## src/rtl/core_wb_pkg.sv

```systemverilog
// Shared encodings and width helpers for the write-back unit.
package core_wb_pkg;

    localparam logic [1:0] LD_B = 2'd0;
    localparam logic [1:0] LD_H = 2'd1;
    localparam logic [1:0] LD_W = 2'd2;
    localparam logic [1:0] LD_D = 2'd3;

    function automatic int unsigned sel_w(input int unsigned n);
        return (n <= 1) ? 1 : $clog2(n);
    endfunction

    function automatic int unsigned off_w(input int unsigned xlen);
        return (xlen <= 8) ? 1 : $clog2(xlen / 8);
    endfunction

    localparam int unsigned SEL_W = sel_w(4);
    localparam int unsigned OFF_W = off_w(32);

endpackage

```

## src/rtl/core_wb_ldfmt.sv

```systemverilog
// Load data formatter: shift by byte offset, extract by size, extend.
module core_wb_ldfmt
    import core_wb_pkg::*;
#(
    parameter int unsigned XLEN = 32
) (
    input  logic [XLEN-1:0]         raw_i,
    input  logic [1:0]              size_i,
    input  logic                    uns_i,
    input  logic [off_w(XLEN)-1:0]  off_i,
    output logic [XLEN-1:0]         data_o
);

    localparam logic IS64 = (XLEN > 32);

    logic [XLEN-1:0] sh;
    logic [XLEN-1:0] ext_w;

    assign sh = raw_i >> {off_i, 3'b000};

    generate
        if (XLEN > 32) begin : g_w64
            assign ext_w = {{(XLEN-32){~uns_i & sh[31]}}, sh[31:0]};
        end else begin : g_w32
            assign ext_w = sh;
        end
    endgenerate

    // A dword request on a 32-bit datapath falls through to word.
    always_comb begin
        data_o = ext_w;
        unique case (1'b1)
            (size_i == LD_B):
                data_o = {{(XLEN-8){~uns_i & sh[7]}}, sh[7:0]};
            (size_i == LD_H):
                data_o = {{(XLEN-16){~uns_i & sh[15]}}, sh[15:0]};
            (size_i == LD_D) && IS64:
                data_o = sh;
            default:
                data_o = ext_w;
        endcase
    end

endmodule

```

## src/rtl/core_wb_wbu_mc.sv

```systemverilog
// Multi-source write-back stage with RF write, forwarding and retire count.
// Optional difftest commit ports enabled by CORE_WB_DIFFTEST_EN.
module core_wb_wbu_mc
    import core_wb_pkg::*;
#(
    parameter int unsigned XLEN    = 32,
    parameter int unsigned RFIDX_W = 5,
    parameter int unsigned NSRC    = 4,
    parameter int unsigned LSU_SRC = 1,
    parameter int unsigned RET_W   = 64
) (
    input  logic                       clk,
    input  logic                       rst,
    input  logic                       valid_in,
    output logic                       ready_in,
    output logic                       valid_out,
    input  logic                       ready_out,
    input  logic [RFIDX_W-1:0]         i_rd_idx,
    input  logic                       i_rd_wen,
    input  logic [sel_w(NSRC)-1:0]     i_src_sel,
    input  logic [NSRC*XLEN-1:0]       i_results,
    input  logic [1:0]                 i_ld_size,
    input  logic                       i_ld_unsigned,
    input  logic [off_w(XLEN)-1:0]     i_ld_offset,
    output logic                       wb_en,
    output logic [RFIDX_W-1:0]         wb_idx,
    output logic [XLEN-1:0]            wb_data,
    output logic [RFIDX_W-1:0]         rd_idx_wb_forward,
    output logic                       rd_wen_wb_forward,
    output logic [XLEN-1:0]            rd_dat_wb_forward,
    output logic [RET_W-1:0]           retire_cnt
`ifdef CORE_WB_DIFFTEST_EN
    ,
    input  logic [XLEN-1:0]            i_pc,
    input  logic [31:0]                i_inst,
    output logic                       difftest_commit,
    output logic [XLEN-1:0]            difftest_pc,
    output logic [31:0]                difftest_inst
`endif
);

    localparam int unsigned SW = sel_w(NSRC);
    localparam int unsigned OW = off_w(XLEN);

    logic               valid_q,  valid_d;
    logic [RFIDX_W-1:0] rd_idx_q, rd_idx_d;
    logic               rd_wen_q, rd_wen_d;
    logic [SW-1:0]      sel_q,    sel_d;
    logic [XLEN-1:0]    res_q,    res_d;
    logic [1:0]         size_q,   size_d;
    logic               uns_q,    uns_d;
    logic [OW-1:0]      off_q,    off_d;
    logic [RET_W-1:0]   ret_q,    ret_d;

    logic            load;
    logic            retire;
    logic [XLEN-1:0] sel_res;
    logic [XLEN-1:0] fmt_data;
    logic            wr_ok;

    assign ready_in = ~valid_q | ready_out;
    assign load     = valid_in & ready_in;
    assign retire   = valid_q & ready_out;

    // Out-of-range selectors leave sel_res at zero.
    always_comb begin
        sel_res = '0;
        for (int k = 0; k < NSRC; k++) begin
            if (i_src_sel == SW'(k)) begin
                sel_res = i_results[k*XLEN +: XLEN];
            end
        end
    end

    always_comb begin
        valid_d  = valid_q;
        rd_idx_d = rd_idx_q;
        rd_wen_d = rd_wen_q;
        sel_d    = sel_q;
        res_d    = res_q;
        size_d   = size_q;
        uns_d    = uns_q;
        off_d    = off_q;
        ret_d    = ret_q;
        if (retire) begin
            valid_d = 1'b0;
            ret_d   = ret_q + RET_W'(1);
        end
        if (load) begin
            valid_d  = 1'b1;
            rd_idx_d = i_rd_idx;
            rd_wen_d = i_rd_wen;
            sel_d    = i_src_sel;
            res_d    = sel_res;
            size_d   = i_ld_size;
            uns_d    = i_ld_unsigned;
            off_d    = i_ld_offset;
        end
    end

    always_ff @(posedge clk or posedge rst) begin
        if (rst) begin
            valid_q  <= 1'b0;
            rd_idx_q <= '0;
            rd_wen_q <= 1'b0;
            sel_q    <= '0;
            res_q    <= '0;
            size_q   <= '0;
            uns_q    <= 1'b0;
            off_q    <= '0;
            ret_q    <= '0;
        end else begin
            valid_q  <= valid_d;
            rd_idx_q <= rd_idx_d;
            rd_wen_q <= rd_wen_d;
            sel_q    <= sel_d;
            res_q    <= res_d;
            size_q   <= size_d;
            uns_q    <= uns_d;
            off_q    <= off_d;
            ret_q    <= ret_d;
        end
    end

    core_wb_ldfmt #(
        .XLEN   (XLEN)
    ) u_ldfmt (
        .raw_i  (res_q),
        .size_i (size_q),
        .uns_i  (uns_q),
        .off_i  (off_q),
        .data_o (fmt_data)
    );

    assign wr_ok   = valid_q & rd_wen_q & (rd_idx_q != '0);
    assign wb_data = (sel_q == SW'(LSU_SRC)) ? fmt_data : res_q;
    assign wb_idx  = rd_idx_q;
    assign wb_en   = wr_ok & ready_out;

    assign rd_idx_wb_forward = rd_idx_q;
    assign rd_wen_wb_forward = wr_ok;
    assign rd_dat_wb_forward = wb_data;

    assign valid_out  = valid_q;
    assign retire_cnt = ret_q;

`ifdef CORE_WB_DIFFTEST_EN
    logic [XLEN-1:0] pc_q,   pc_d;
    logic [31:0]     inst_q, inst_d;

    assign pc_d   = load ? i_pc   : pc_q;
    assign inst_d = load ? i_inst : inst_q;

    always_ff @(posedge clk or posedge rst) begin
        if (rst) begin
            pc_q   <= '0;
            inst_q <= '0;
        end else begin
            pc_q   <= pc_d;
            inst_q <= inst_d;
        end
    end

    assign difftest_commit = retire;
    assign difftest_pc     = pc_q;
    assign difftest_inst   = inst_q;
`endif

endmodule

```

## config.mk

```make
export PLATFORM = ihp-sg13g2
export DESIGN_NAME = core_wb_wbu_mc
export DESIGN_NICKNAME = d
export VERILOG_FILES = /design/src/rtl/core_wb_pkg.sv /design/src/rtl/core_wb_ldfmt.sv /design/src/rtl/core_wb_wbu_mc.sv
export SDC_FILE = /design/constraint.sdc
export NUM_CORES = 1
export LEC_CHECK = 0
export ABC_AREA = 1
export ABC_CLOCK_PERIOD_IN_PS = 4300
export BUFFER_PORTS_ARGS = -buffer_cell sg13g2_buf_2
export CAP_MARGIN = 20
export CORE_AREA = 20 20 177 180
export DETAILED_ROUTE_END_ITERATION = 10
export DIE_AREA = 0 0 197 200
export PLACE_DENSITY = 0.8
export SLEW_MARGIN = 20
export SYNTH_ARGS = -nofsm -noshare
export SYNTH_HDL_FRONTEND = slang
export SYNTH_SLANG_ARGS = --single-unit
```

## constraint.sdc

```tcl
create_clock -name clk -period 4.3 [get_ports clk]
set_input_delay 0 -clock clk [delete_from_list [all_inputs] [get_ports clk]]
set_output_delay 0 -clock clk [all_outputs]
set_load 0.005 [all_outputs]
```

==> impl_metrics.env, run 1 <==
export IMPL_status="finished, violations left"
export IMPL_violations="fanout limit"
export IMPL_cts_tree="done"
export IMPL_yosysWarnings=1
export IMPL_grt_pass1_wl_um=48500
export IMPL_vdd_drop_max_mv=2.42
export IMPL_dpl_worst_slack_ps=2750
export IMPL_clkSinkCount=110
export IMPL_h_tree_depth=4
export IMPL_min_delay_path_depth=4
export IMPL_critical_path_peak_fanout=8
export IMPL_synth_distinct_cells=32
export IMPL_port_buffers=286
export IMPL_power_density_nw_per_um2=187
export IMPL_dr_total_vias=6669
export IMPL_core_rowCount=41
export IMPL_hold_start="i_results[76]"
export IMPL_timing_setup_tns_ps=0
export IMPL_fmax_mhz=523
export IMPL_synth_seq_area_share_pct=47.5
export IMPL_setup_slack_ps=2390
export IMPL_wl_metal3_um=15200
export IMPL_grt_pass1_vias=6876
export IMPL_drv_fanout=1
export IMPL_place_gp_congestion=0.648
export IMPL_r2r_slack_ps=2470
export IMPL_drc=0
export IMPL_totalWireLength_um=32400
export IMPL_grt_max_degree=17
export IMPL_synth_avg_cell_area_um2=14.9
export IMPL_maxSlewHeadroom_pct=84.8
export IMPL_hold_path_end="res_q[12]"
export IMPL_start_util_pct=46.8
export IMPL_end_kind="flip-flop"
export IMPL_fp_dieH_um=200
export IMPL_clkLatencyLatePin_ps=290
export IMPL_core_area_um2=24300
export IMPL_syn2layout_area_growth_pct=39.4
export IMPL_wl_metal4_um=1270
export IMPL_report_final_hold_viol_count=0
export IMPL_stdcell_count=1131
export IMPL_r2r_start="valid_out"
export IMPL_drt_first_pass_iters=5
export IMPL_wl_per_cell_um=28.6
export IMPL_cts_resized=0
export IMPL_cap_violations=0
export IMPL_syn_num_nets=908
export IMPL_top_layer="Metal4"
export IMPL_synthesis_area_um2=11400
export IMPL_setup_violations=0
export IMPL_clockBufferDepth=2
export IMPL_reg2reg_to="res_q[23]"
export IMPL_ys_ff_latch=110
export IMPL_start_kind="primary input"
export IMPL_finalPower_mw=2.96
export IMPL_final_common_cell="buf_2"
export IMPL_critPathArrivalTime_ps=2070
export IMPL_finClkSkew_ps=2.92
export IMPL_layout_nets=1276
export IMPL_globalRouteOverflowTotal=0
export IMPL_viasPerCell=5.90
export IMPL_critPathKind="primary input to flip-flop"
export IMPL_postSynthCellCount=763
export IMPL_cts_made_buffers=17
export IMPL_drive_gt1_share_pct=29.4
export IMPL_root_buffer="buf_8"
export IMPL_mostFrequentLayoutCells="286 x buf_2, 111 x nand2_1, 110 x dfrbpq_1"
export IMPL_dieWidth_um=197
export IMPL_hp_class="primary input to flip-flop"
export IMPL_leakagePower_nw=651
export IMPL_placed_cells=1038
export IMPL_drv_slew=0
export IMPL_clkSlewWorstSetupHoldPaths_ps=30
export IMPL_synth_area_leaders="dfrbpq_1 47%, nand2_1 7.1%, a22oi_1 5.8%, a21oi_1 5.4%, xnor2_1 4.9%"
export IMPL_wl_metal2_um=15900
export IMPL_design_portCount=287
export IMPL_grt_antenna_before_repair=0
export IMPL_diodes=0
export IMPL_rsz0062_at_grt="no"
export IMPL_ys_flop_type="dfrbpq_1"
export IMPL_reg2regPathDepth=9
export IMPL_hpwl_um=26100
export IMPL_fin_crit_sh_pct=44.4
export IMPL_drt_antenna_violating_nets=0
export IMPL_synth_top_area_cell="dfrbpq_1"
export IMPL_dieArea_um2=39400
export IMPL_drt_initial_drc_count=330
export IMPL_grt_use_total_pct=10.8
export IMPL_nWellTaps=0
export IMPL_worstMarginPinSlew_ps=382
export IMPL_worstPathRequired_ps=4460
export IMPL_fin_crit_ps=1910
export IMPL_post_synth_top_area_fraction_pct=47.5
## what timing repair did
| item | 4_1_cts | 5_1_grt |
|---|---|---|
| setup buffers | 0 | 0 |
| hold buffers | 74 | 0 |
| endpoints found under the hold margin | 46 | 0 |
| endpoints found under the setup margin | 0 | 0 |
## layout make-up
cell class / count / area, um^2
clock buffer: 17 / 749
clock inverter: 2 / 10.9
fill: 1191 / 8430
inverter: 69 / 379
multi-input combinational: 511 / 5040
sequential: 110 / 5390
timing repair buffer: 422 / 4250
## routing by layer
layer / vias to the layer above / track usage [%]
Metal5: - / 0
Metal4: 0 / 0.469
Metal3: 197 / 17.8
Metal2: 3088 / 25.9
Metal1: 3384 / -
## cells in the mapped netlist (4+ instances only)
master,n
a21o_1,4
a21oi_1,68
a221oi_1,21
a22oi_1,61
and2_1,16
buf_1,66
buf_2,7
dfrbpq_1,110
inv_1,67
mux2_1,6
nand2_1,111
nand2_2,9
nand2b_1,7
nand3_1,27
nand4_1,17
nor2_1,43
nor2_2,11
nor2b_1,20
nor3_1,8
o21ai_1,18
xnor2_1,38
xor2_1,10
## worst max-delay path, stage by stage
cell,delay (ps)
dlygate4sd3_1,360
buf_2,100
nand2_1,310
inv_1,190
buf_1,240
buf_1,230
nand2_1,90
nand4_1,60
dlygate4sd3_1,370
nor2_1,30
a21oi_1,80
## worst max-delay path by stage
stage                   start        endpoint
4_1_cts          i_src_sel[0]       res_q[16]
2_1_floorplan             rst        off_q[0]
5_1_grt          i_src_sel[0]       res_q[15]
6_report         i_src_sel[0]       res_q[16]
3_5_place_dp   retire_cnt[10]  retire_cnt[61]
3_3_place_gp   retire_cnt[10]  retire_cnt[61]
## registers in the layout (all words and copies together) (netlist names)
register and flops:
sel_q 2, rd_wen_q 1, retire_cnt 64, size_q 2
rd_idx_wb_forward 5, off_q 2, uns_q 1, res_q 32
valid_out 1
## kinds of logic (layout without fill, tap and decap cells)
| family | Yosys count | after routing | synth area share [%] |
|---|---|---|---|
| xor gates and xnor gates | 48 | 48 | 6.14 |
| buffers and inverters | 142 | 510 | 8.12 |
| AOI/OAI and AO/OA | 173 | 173 | 16.0 |
| and+or+nand+nor | 284 | 284 | 21.3 |
| DFF | 110 | 110 | 47.5 |
| muxes | 6 | 6 | 0.959 |
## stage by stage
stage          util, %  hold WS [ps]  cell area [um^2]
2_1_floorplan        -          62.9             11400
3_5_place_dp      57.1           192             13900
6_report          65.2          26.2             15800
3_3_place_gp      57.1           181             13900
5_1_grt           65.2          1.67             15800
4_1_cts           65.2          1.89             15800
## report_power, final
group / switching, mW / internal [mW] / total [mW]
sequential: 0.0445 / 1.48 / 1.53
combinational: 0.303 / 0.288 / 0.591
clock: 0.285 / 0.558 / 0.843
total: 0.633 / 2.33 / 2.96
No activity file was read; power rests on OpenSTA's default activity.
==> run 2: changes to the inputs <==
--- a/config.mk
+++ b/config.mk
@@ -5,13 +5,13 @@
 export SDC_FILE = /design/constraint.sdc
 export NUM_CORES = 1
 export LEC_CHECK = 0
-export ABC_AREA = 1
-export ABC_CLOCK_PERIOD_IN_PS = 4300
+export ABC_AREA = 0
+export ABC_CLOCK_PERIOD_IN_PS = 1800
 export BUFFER_PORTS_ARGS = -buffer_cell sg13g2_buf_2
 export CAP_MARGIN = 20
-export CORE_AREA = 20 20 177 180
+export CORE_AREA = 20 20 178 181
 export DETAILED_ROUTE_END_ITERATION = 10
-export DIE_AREA = 0 0 197 200
+export DIE_AREA = 0 0 198 201
 export PLACE_DENSITY = 0.8
 export SLEW_MARGIN = 20
 export SYNTH_ARGS = -nofsm -noshare
==> constraint.sdc (replaced) <==
create_clock -name clk -period 1.8 [get_ports clk]
set_input_delay 0 -clock clk [delete_from_list [all_inputs] [get_ports clk]]
set_output_delay 0 -clock clk [all_outputs]
set_load 0.005 [all_outputs]
==> run 2 against run 1 <==
- the run still ends with fanout limit unresolved
- sequential share of layout area up 2.2 points
- synthesized cell count down 25%
- flip-flop and latch count unchanged
- sequential power up 140%
- highest routed layer unchanged
- final cell count down 22%
- synthesized area up 0.98%
==> impl_metrics.env, run 2 <==
export IMPL_status="finished, violations left"
export IMPL_violations="fanout limit"
export IMPL_port_buffers=286
export IMPL_whs_ps=50.5
export IMPL_power_frac_comb_pct=19.2
export IMPL_clkLatencyLatePin_ps=300
export IMPL_clkSinkCount=110
export IMPL_grt_max_degree=17
export IMPL_globalRouteOverflowTotal=0
export IMPL_cts_tree="done"
export IMPL_vdd_drop_max_mv=11.0
export IMPL_grt_pass1_wl_um=40900
export IMPL_mostFrequentLayoutCells="293 x buf_2, 110 x dfrbpq_1, 64 x mux2_1"
export IMPL_grt_antenna_before_repair=0
export IMPL_wl_metal3_um=13000
export IMPL_totalWireLength_um=28200
export IMPL_cts_made_buffers=17
export IMPL_largest_register_ffs=64
export IMPL_syn2layout_area_growth_pct=29.8
export IMPL_post_synth_top_area_fraction_pct=47.0
export IMPL_pwr_share_seq_pct=52.6
export IMPL_leakagePower_nw=722
export IMPL_post_cts_setup_buffer_count=0
export IMPL_critPathArrivalTime_ps=1650
export IMPL_rsz0062_at_grt="no"
export IMPL_hp_class="primary input to flip-flop"
export IMPL_root_buffer="buf_8"
export IMPL_end_kind="primary output"
export IMPL_drc=0
export IMPL_yosys_top_cells_count="110 x dfrbpq_1, 64 x mux2_1, 61 x buf_1, 49 x xnor2_1"
export IMPL_critPathKind="flip-flop to primary output"
export IMPL_clock_power_share_pct=28.3
export IMPL_drt_first_pass_iters=4
export IMPL_diodes=0
export IMPL_dr_total_vias=5152
export IMPL_setup_violations=0
export IMPL_clockBufferDepth=2
export IMPL_synth_area_leaders="dfrbpq_1 47%, mux4_1 11%, mux2_1 10%, xnor2_1 6.2%, buf_1 3.9%"
export IMPL_report_final_hold_viol_count=0
export IMPL_drv_fanout=1
export IMPL_synth_seq_area_share_pct=47.0
export IMPL_drt_initial_drc_count=246
export IMPL_timing_setup_tns_ps=0
export IMPL_p_switching_mw=1.45
export IMPL_drv_slew=0
export IMPL_grt_pass1_vias=5466
export IMPL_start_kind="flip-flop"
export IMPL_finalPower_mw=7.12
export IMPL_r2r_slack_ps=210
export IMPL_internal_power_mw=5.67
export IMPL_worstMarginPinSlew_ps=383
export IMPL_synth_distinct_cells=28
export IMPL_setup_slack_ps=153
export IMPL_yosysMostFrequentCell="dfrbpq_1"
export IMPL_layout_nets=1026
export IMPL_viasPerCell=5.85
export IMPL_ys_flop_type="dfrbpq_1"
export IMPL_critical_path_peak_fanout=8
export IMPL_wl_metal2_um=14700
export IMPL_fp_dieH_um=201
export IMPL_wl_per_cell_um=32.0
export IMPL_grt_use_total_pct=9.28
export IMPL_core_rowCount=41
export IMPL_fin_crit_sh_pct=91.5
export IMPL_cap_violations=0
export IMPL_yosysWarnings=1
export IMPL_core_area_um2=24400
export IMPL_worstPathRequired_ps=1800
export IMPL_min_delay_path_depth=3
export IMPL_ys_ff_latch=110
export IMPL_n_fill_cell=1177
export IMPL_wl_metal4_um=528
export IMPL_postSynthCellCount=576
export IMPL_dpl_worst_slack_ps=251
export IMPL_reg2regPathDepth=6
export IMPL_h_tree_depth=4
export IMPL_switching_share_pct=20.4
export IMPL_synth_top_area_cell="dfrbpq_1"
export IMPL_dieWidth_um=198
export IMPL_maxSlewHeadroom_pct=84.7
export IMPL_syn_num_nets=721
export IMPL_synthesis_area_um2=11500
export IMPL_fmax_mhz=607
export IMPL_nWellTaps=0
export IMPL_start_util_pct=47.0
export IMPL_fin_crit_ps=1650
export IMPL_drive_gt1_share_pct=36.7
export IMPL_drt_antenna_violating_nets=0
export IMPL_clkSlewWorstSetupHoldPaths_ps=30
export IMPL_dieArea_um2=39800
export IMPL_synth_avg_cell_area_um2=19.9
export IMPL_final_common_cell="buf_2"
export IMPL_hpwl_um=23400
export IMPL_finClkSkew_ps=9.28
export IMPL_place_gp_congestion=0.657
export IMPL_power_density_nw_per_um2=479
export IMPL_design_portCount=287
run 2: cell count changes in the layout (fill, tap and decap cells not counted), moves of 21 or more:
cell           before  now
mux2_1              6   64
a221oi_1           21    0
nor2_1             43   19
dlygate4sd3_1      74   14
a22oi_1            61    7
mux4_1              0   33
a21oi_1            68   33
inv_1              69   27
nand2_1           111   31
run 2: final timing paths:
path | start | to
setup reg to reg | retire_cnt[12] | retire_cnt[54]
max in group asynchronous | rst | retire_cnt[21]
hold reg to reg | retire_cnt[63] | retire_cnt[63]
min in group asynchronous | rst | retire_cnt[41]
hold / removal | i_results[80] | res_q[16]
setup / recovery | off_q[1] | wb_data[30]
run 2: final cells by class:
class | instances | area, um^2 | share of cell area [%]
clock inverter | 2 | 10.9 | 0.0732
inverter | 26 | 143 | 0.963
clock buffer | 17 | 749 | 5.04
multi-input combinational | 367 | 5290 | 35.6
timing repair buffer | 359 | 3290 | 22.1
sequential | 110 | 5390 | 36.2
run 2: logic make-up after synthesis:
family | after synthesis | share of synthesized area, %
and+or+nand+nor | 150 | 12.3
DFF | 110 | 47.0
buffers and inverters | 99 | 6.89
muxes | 97 | 21.1
xor gates and xnor gates | 64 | 8.11
AOI/OAI and AO/OA | 56 | 4.54
run 2: per-layer routing:
layer | up-vias | share of wire (%) | GRT usage (%)
Metal3 | 82 | 46 | 15.0
Metal1 | 2734 | - | -
Metal5 | - | 0 | 0
Metal4 | 0 | 1.9 | 0.0228
Metal2 | 2336 | 52 | 23.0
run 2: stage by stage:
step           instance area (um^2)  instances  utilization, %
6_report                      14900        881            61.0
5_1_grt                       14900        881            61.0
4_1_cts                       14900        881            60.9
3_5_place_dp                  13900        848            56.9
3_3_place_gp                  13900        847            56.9
2_1_floorplan                 11500        576               -
run 2: critical path, cell delays in order, from the launching register on:
cell	delay, ps
dfrbpq_1	260
buf_1	170
nor2b_1	110
o21ai_1	90
nor3_1	180
buf_2	180
nor2_2	110
a21oi_1	140
buf_2	120
run 2: repair_timing:
action                                  in CTS  in global routing
gates resized for setup                      0                  3
hold buffers                                14                  0
endpoints found under the hold margin       15                  0
endpoints found under the setup margin       0                 16
run 2: power groups by stage:
stage | logic [mW] | registers (mW) | clock network (mW)
4_1_cts | 1.37 | 3.75 | 2.05
3_3_place_gp | 1.33 | 3.76 | 0
5_1_grt | 1.49 | 3.77 | 2.13
3_5_place_dp | 1.34 | 3.78 | 0
6_report | 1.36 | 3.74 | 2.01
2_1_floorplan | 0.760 | 3.72 | 0
==> run 3: changes to the inputs <==
--- a/config.mk
+++ b/config.mk
@@ -9,11 +9,12 @@
 export ABC_CLOCK_PERIOD_IN_PS = 1800
 export BUFFER_PORTS_ARGS = -buffer_cell sg13g2_buf_2
 export CAP_MARGIN = 20
-export CORE_AREA = 20 20 178 181
+export CORE_AREA = 20 20 181 184
 export DETAILED_ROUTE_END_ITERATION = 10
-export DIE_AREA = 0 0 198 201
-export PLACE_DENSITY = 0.8
+export DIE_AREA = 0 0 201 204
+export PLACE_DENSITY = 0.79
 export SLEW_MARGIN = 20
 export SYNTH_ARGS = -nofsm -noshare
 export SYNTH_HDL_FRONTEND = slang
+export SYNTH_HIERARCHICAL = 1
 export SYNTH_SLANG_ARGS = --single-unit
==> run 3 against run 2 <==
- the flow still finishes with violations (fanout limit)
- core utilization fell by 0.59 points
- synthesized area rose by 4.1%
- wire length rose by 4.5%
- power rose by 2.0%
- maximum frequency fell by 0.74%
- sequential share of layout area fell by 1.3 points
- sequential power barely moved
- final area rose by 3.6%
- clock skew fell by 5.7 ps
- critical path type unchanged
- critical endpoint is now wb_data[22]
- largest power group unchanged
==> impl_metrics.env, run 3 <==
export IMPL_synth_avg_cell_area_um2=19.7
export IMPL_grt_antenna_before_repair=0
export IMPL_drt_antenna_violating_nets=0
export IMPL_yosys_top_cells_count="110 x dfrbpq_1, 88 x mux2_1, 62 x buf_1, 54 x xnor2_1, 32 x mux4_1"
export IMPL_grt_pass1_wl_um=43800
export IMPL_fin_crit_sh_pct=92.2
export IMPL_port_buffers=286
export IMPL_hpwl_um=24300
export IMPL_fp_dieH_um=204
export IMPL_nWellTaps=0
export IMPL_synthXorXnorAreaFrac_pct=7.79
export IMPL_drive_gt1_share_pct=35.2
export IMPL_globalRouteOverflowTotal=0
export IMPL_hp_class="primary input to flip-flop"
export IMPL_timing_setup_tns_ps=0
export IMPL_viasPerCell=5.90
export IMPL_dieWidth_um=201
export IMPL_drt_initial_drc_count=245
export IMPL_diodes=0
export IMPL_critPathTopFamily="multiplexers"
export IMPL_clockBufferDepth=2
export IMPL_start_kind="flip-flop"
export IMPL_wl_metal3_um=13700
export IMPL_synth_seq_area_share_pct=45.2
export IMPL_clkSlewWorstSetupHoldPaths_ps=30
export IMPL_path_depth=8
export IMPL_yosysMostFrequentCell="dfrbpq_1"
export IMPL_stdcell_count=917
export IMPL_post_cts_setup_buffer_count=0
export IMPL_leakagePower_nw=752
export IMPL_clkSinkCount=110
export IMPL_core_rowCount=42
export IMPL_maxSlewHeadroom_pct=84.7
export IMPL_crit_buf_inv=3
export IMPL_setup_violations=0
export IMPL_clkLatencyLatePin_ps=290
export IMPL_wl_metal2_um=15100
export IMPL_crit_top_cell="mux2_1"
export IMPL_grt_max_degree=17
export IMPL_placed_cells=883
export IMPL_place_gp_congestion=0.638
export IMPL_whs_ps=48.9
export IMPL_worstPathRequired_ps=1800
export IMPL_r2r_slack_ps=200
export IMPL_wl_per_cell_um=32.1
export IMPL_synth_distinct_cells=31
export IMPL_final_common_cell="buf_2"
export IMPL_critPathKind="flip-flop to primary output"
export IMPL_reg2regPathDepth=7
export IMPL_largest_register_ffs=64
export IMPL_drc=0
export IMPL_h_tree_depth=4
export IMPL_totalWireLength_um=29500
export IMPL_root_buffer="buf_8"
export IMPL_post_synth_top_area_fraction_pct=45.2
export IMPL_fmax_mhz=603
export IMPL_report_final_hold_viol_count=0
export IMPL_critical_path_peak_fanout=8
export IMPL_crit_slowest_cell="dfrbpq_1"
export IMPL_violations="fanout limit"
export IMPL_ys_ff_latch=110
export IMPL_synth_top_area_cell="dfrbpq_1"
export IMPL_core_area_um2=25500
export IMPL_fin_crit_ps=1660
export IMPL_cts_made_buffers=17
export IMPL_mostFrequentLayoutCells="292 x buf_2, 110 x dfrbpq_1, 88 x mux2_1"
export IMPL_ys_flop_type="dfrbpq_1"
export IMPL_finClkSkew_ps=3.59
export IMPL_power_density_nw_per_um2=471
export IMPL_cp_cell_sequence="mux2_1 > mux2_1 > a221oi_1 > buf_1 > buf_1 > o21ai_1 > mux2_1 > buf_2"
export IMPL_max_stage_delay_ps=260
export IMPL_synth_compound_area_share_pct=3.64
export IMPL_synth_comb_area_leader="multiplexers"
export IMPL_start_util_pct=46.7
export IMPL_synth_area_leaders="dfrbpq_1 45%, mux2_1 13%, mux4_1 10%, xnor2_1 6.6%, buf_1 3.8%"
export IMPL_critPathArrivalTime_ps=1660
export IMPL_synth_simple_gate_area_share_pct=14.0
export IMPL_final_util_pct=60.4
export IMPL_synthesis_area_um2=11900
export IMPL_wl_metal4_um=584
export IMPL_yosysWarnings=4
export IMPL_drv_fanout=1
export IMPL_postLayoutCellArea_um2=15400
export IMPL_detailed_place_area_um2=14400
export IMPL_grt_use_total_pct=9.49
export IMPL_layout_nets=1062
export IMPL_dr_total_vias=5409
export IMPL_rsz0062_at_grt="no"
export IMPL_dieArea_um2=41000
export IMPL_worstMarginPinSlew_ps=383
export IMPL_cap_violations=0
export IMPL_drv_slew=0
export IMPL_syn_num_nets=750
export IMPL_synthMuxAreaShare_pct=23.6
export IMPL_drt_first_pass_iters=4
export IMPL_grt_pass1_vias=5828
export IMPL_design_portCount=287
export IMPL_min_delay_path_depth=3
export IMPL_cts_tree="done"
export IMPL_postSynthCellCount=605
export IMPL_status="finished, violations left"
export IMPL_end_kind="primary output"
export IMPL_vdd_drop_max_mv=10.3
export IMPL_syn2layout_area_growth_pct=29.3
==> run 3: cell count changes after synthesis, sizes merged, moves of 6 or more <==
cell	previous run	this run
mux2	64	88
a22oi	7	1
nand3	28	22
nor2b	11	24
and4	1	7
nand4	21	28
inv	26	13
==> run 3: kinds of logic (layout without fill, tap and decap cells) <==
group / count (synthesis) / in the layout
AND/OR/NAND/NOR: 175 / 175
multiplexers: 120 / 120
flip-flops: 110 / 110
AO/OA/AOI/OAI: 47 / 47
XOR/XNOR: 64 / 64
buffers and inverters: 89 / 401
==> run 3: layer usage <==
| layer | vias to the layer above | share of wire [%] | track usage, % |
|---|---|---|---|
| Metal4 | 0 | 2.0 | 0.0106 |
| Metal3 | 75 | 47 | 15.9 |
| Metal5 | - | 0 | 0 |
| Metal2 | 2472 | 51 | 22.7 |
| Metal1 | 2862 | - | - |
==> run 3: layout make-up <==
type,instances,area (um^2)
Clock inverter,2,10.9
Fill cell,1281,10100
Clock buffer,17,749
Timing Repair Buffer,369,3350
Sequential cell,110,5390
Multi-Input combinational cell,406,5840
Inverter,13,72.6
==> run 3: stage by stage <==
stage	power [mW]	setup WS (ps)
finish	7.27	140
global route	7.54	2.38
CTS	7.32	91.2
detailed placement	5.26	204
global placement	5.24	308
floorplan	4.63	458
==> run 3: timing repair <==
| action | in CTS | in global routing |
|---|---|---|
| pin swaps | 0 | 0 |
| hold buffers | 15 | 0 |
| endpoints found under the setup margin | 2 | 12 |
| gates cloned | 0 | 0 |
| resized for setup | 1 | 2 |
| hold endpoints to repair | 18 | 0 |
==> run 3: worst paths after layout <==
path / start / endpoint
worst max-delay path: off_q[0] / wb_data[22]
worst min-delay path: i_results[86] / res_q[22]
worst max register to register: retire_cnt[0] / retire_cnt[58]
worst min register to register: retire_cnt[63] / retire_cnt[63]
max in group asynchronous: rst / retire_cnt[47]
min in group asynchronous: rst / rd_idx_wb_forward[2]
==> run 3: worst reg2reg max path, stage delays in order (launching register included) <==
cell and delay (ps):
dfrbpq_1 220, nand4_1 270, nor3_2 210, nand4_1 160, buf_1 160, buf_1 170, nor3_1 150, xor2_1 130
==> run 3: power by group <==
group / internal [mW] / total, mW / switching, mW
Sequential: 3.58 / 3.76 / 0.180
Combinational: 0.855 / 1.50 / 0.643
Clock: 1.33 / 2.01 / 0.675
Total: 5.77 / 7.27 / 1.50
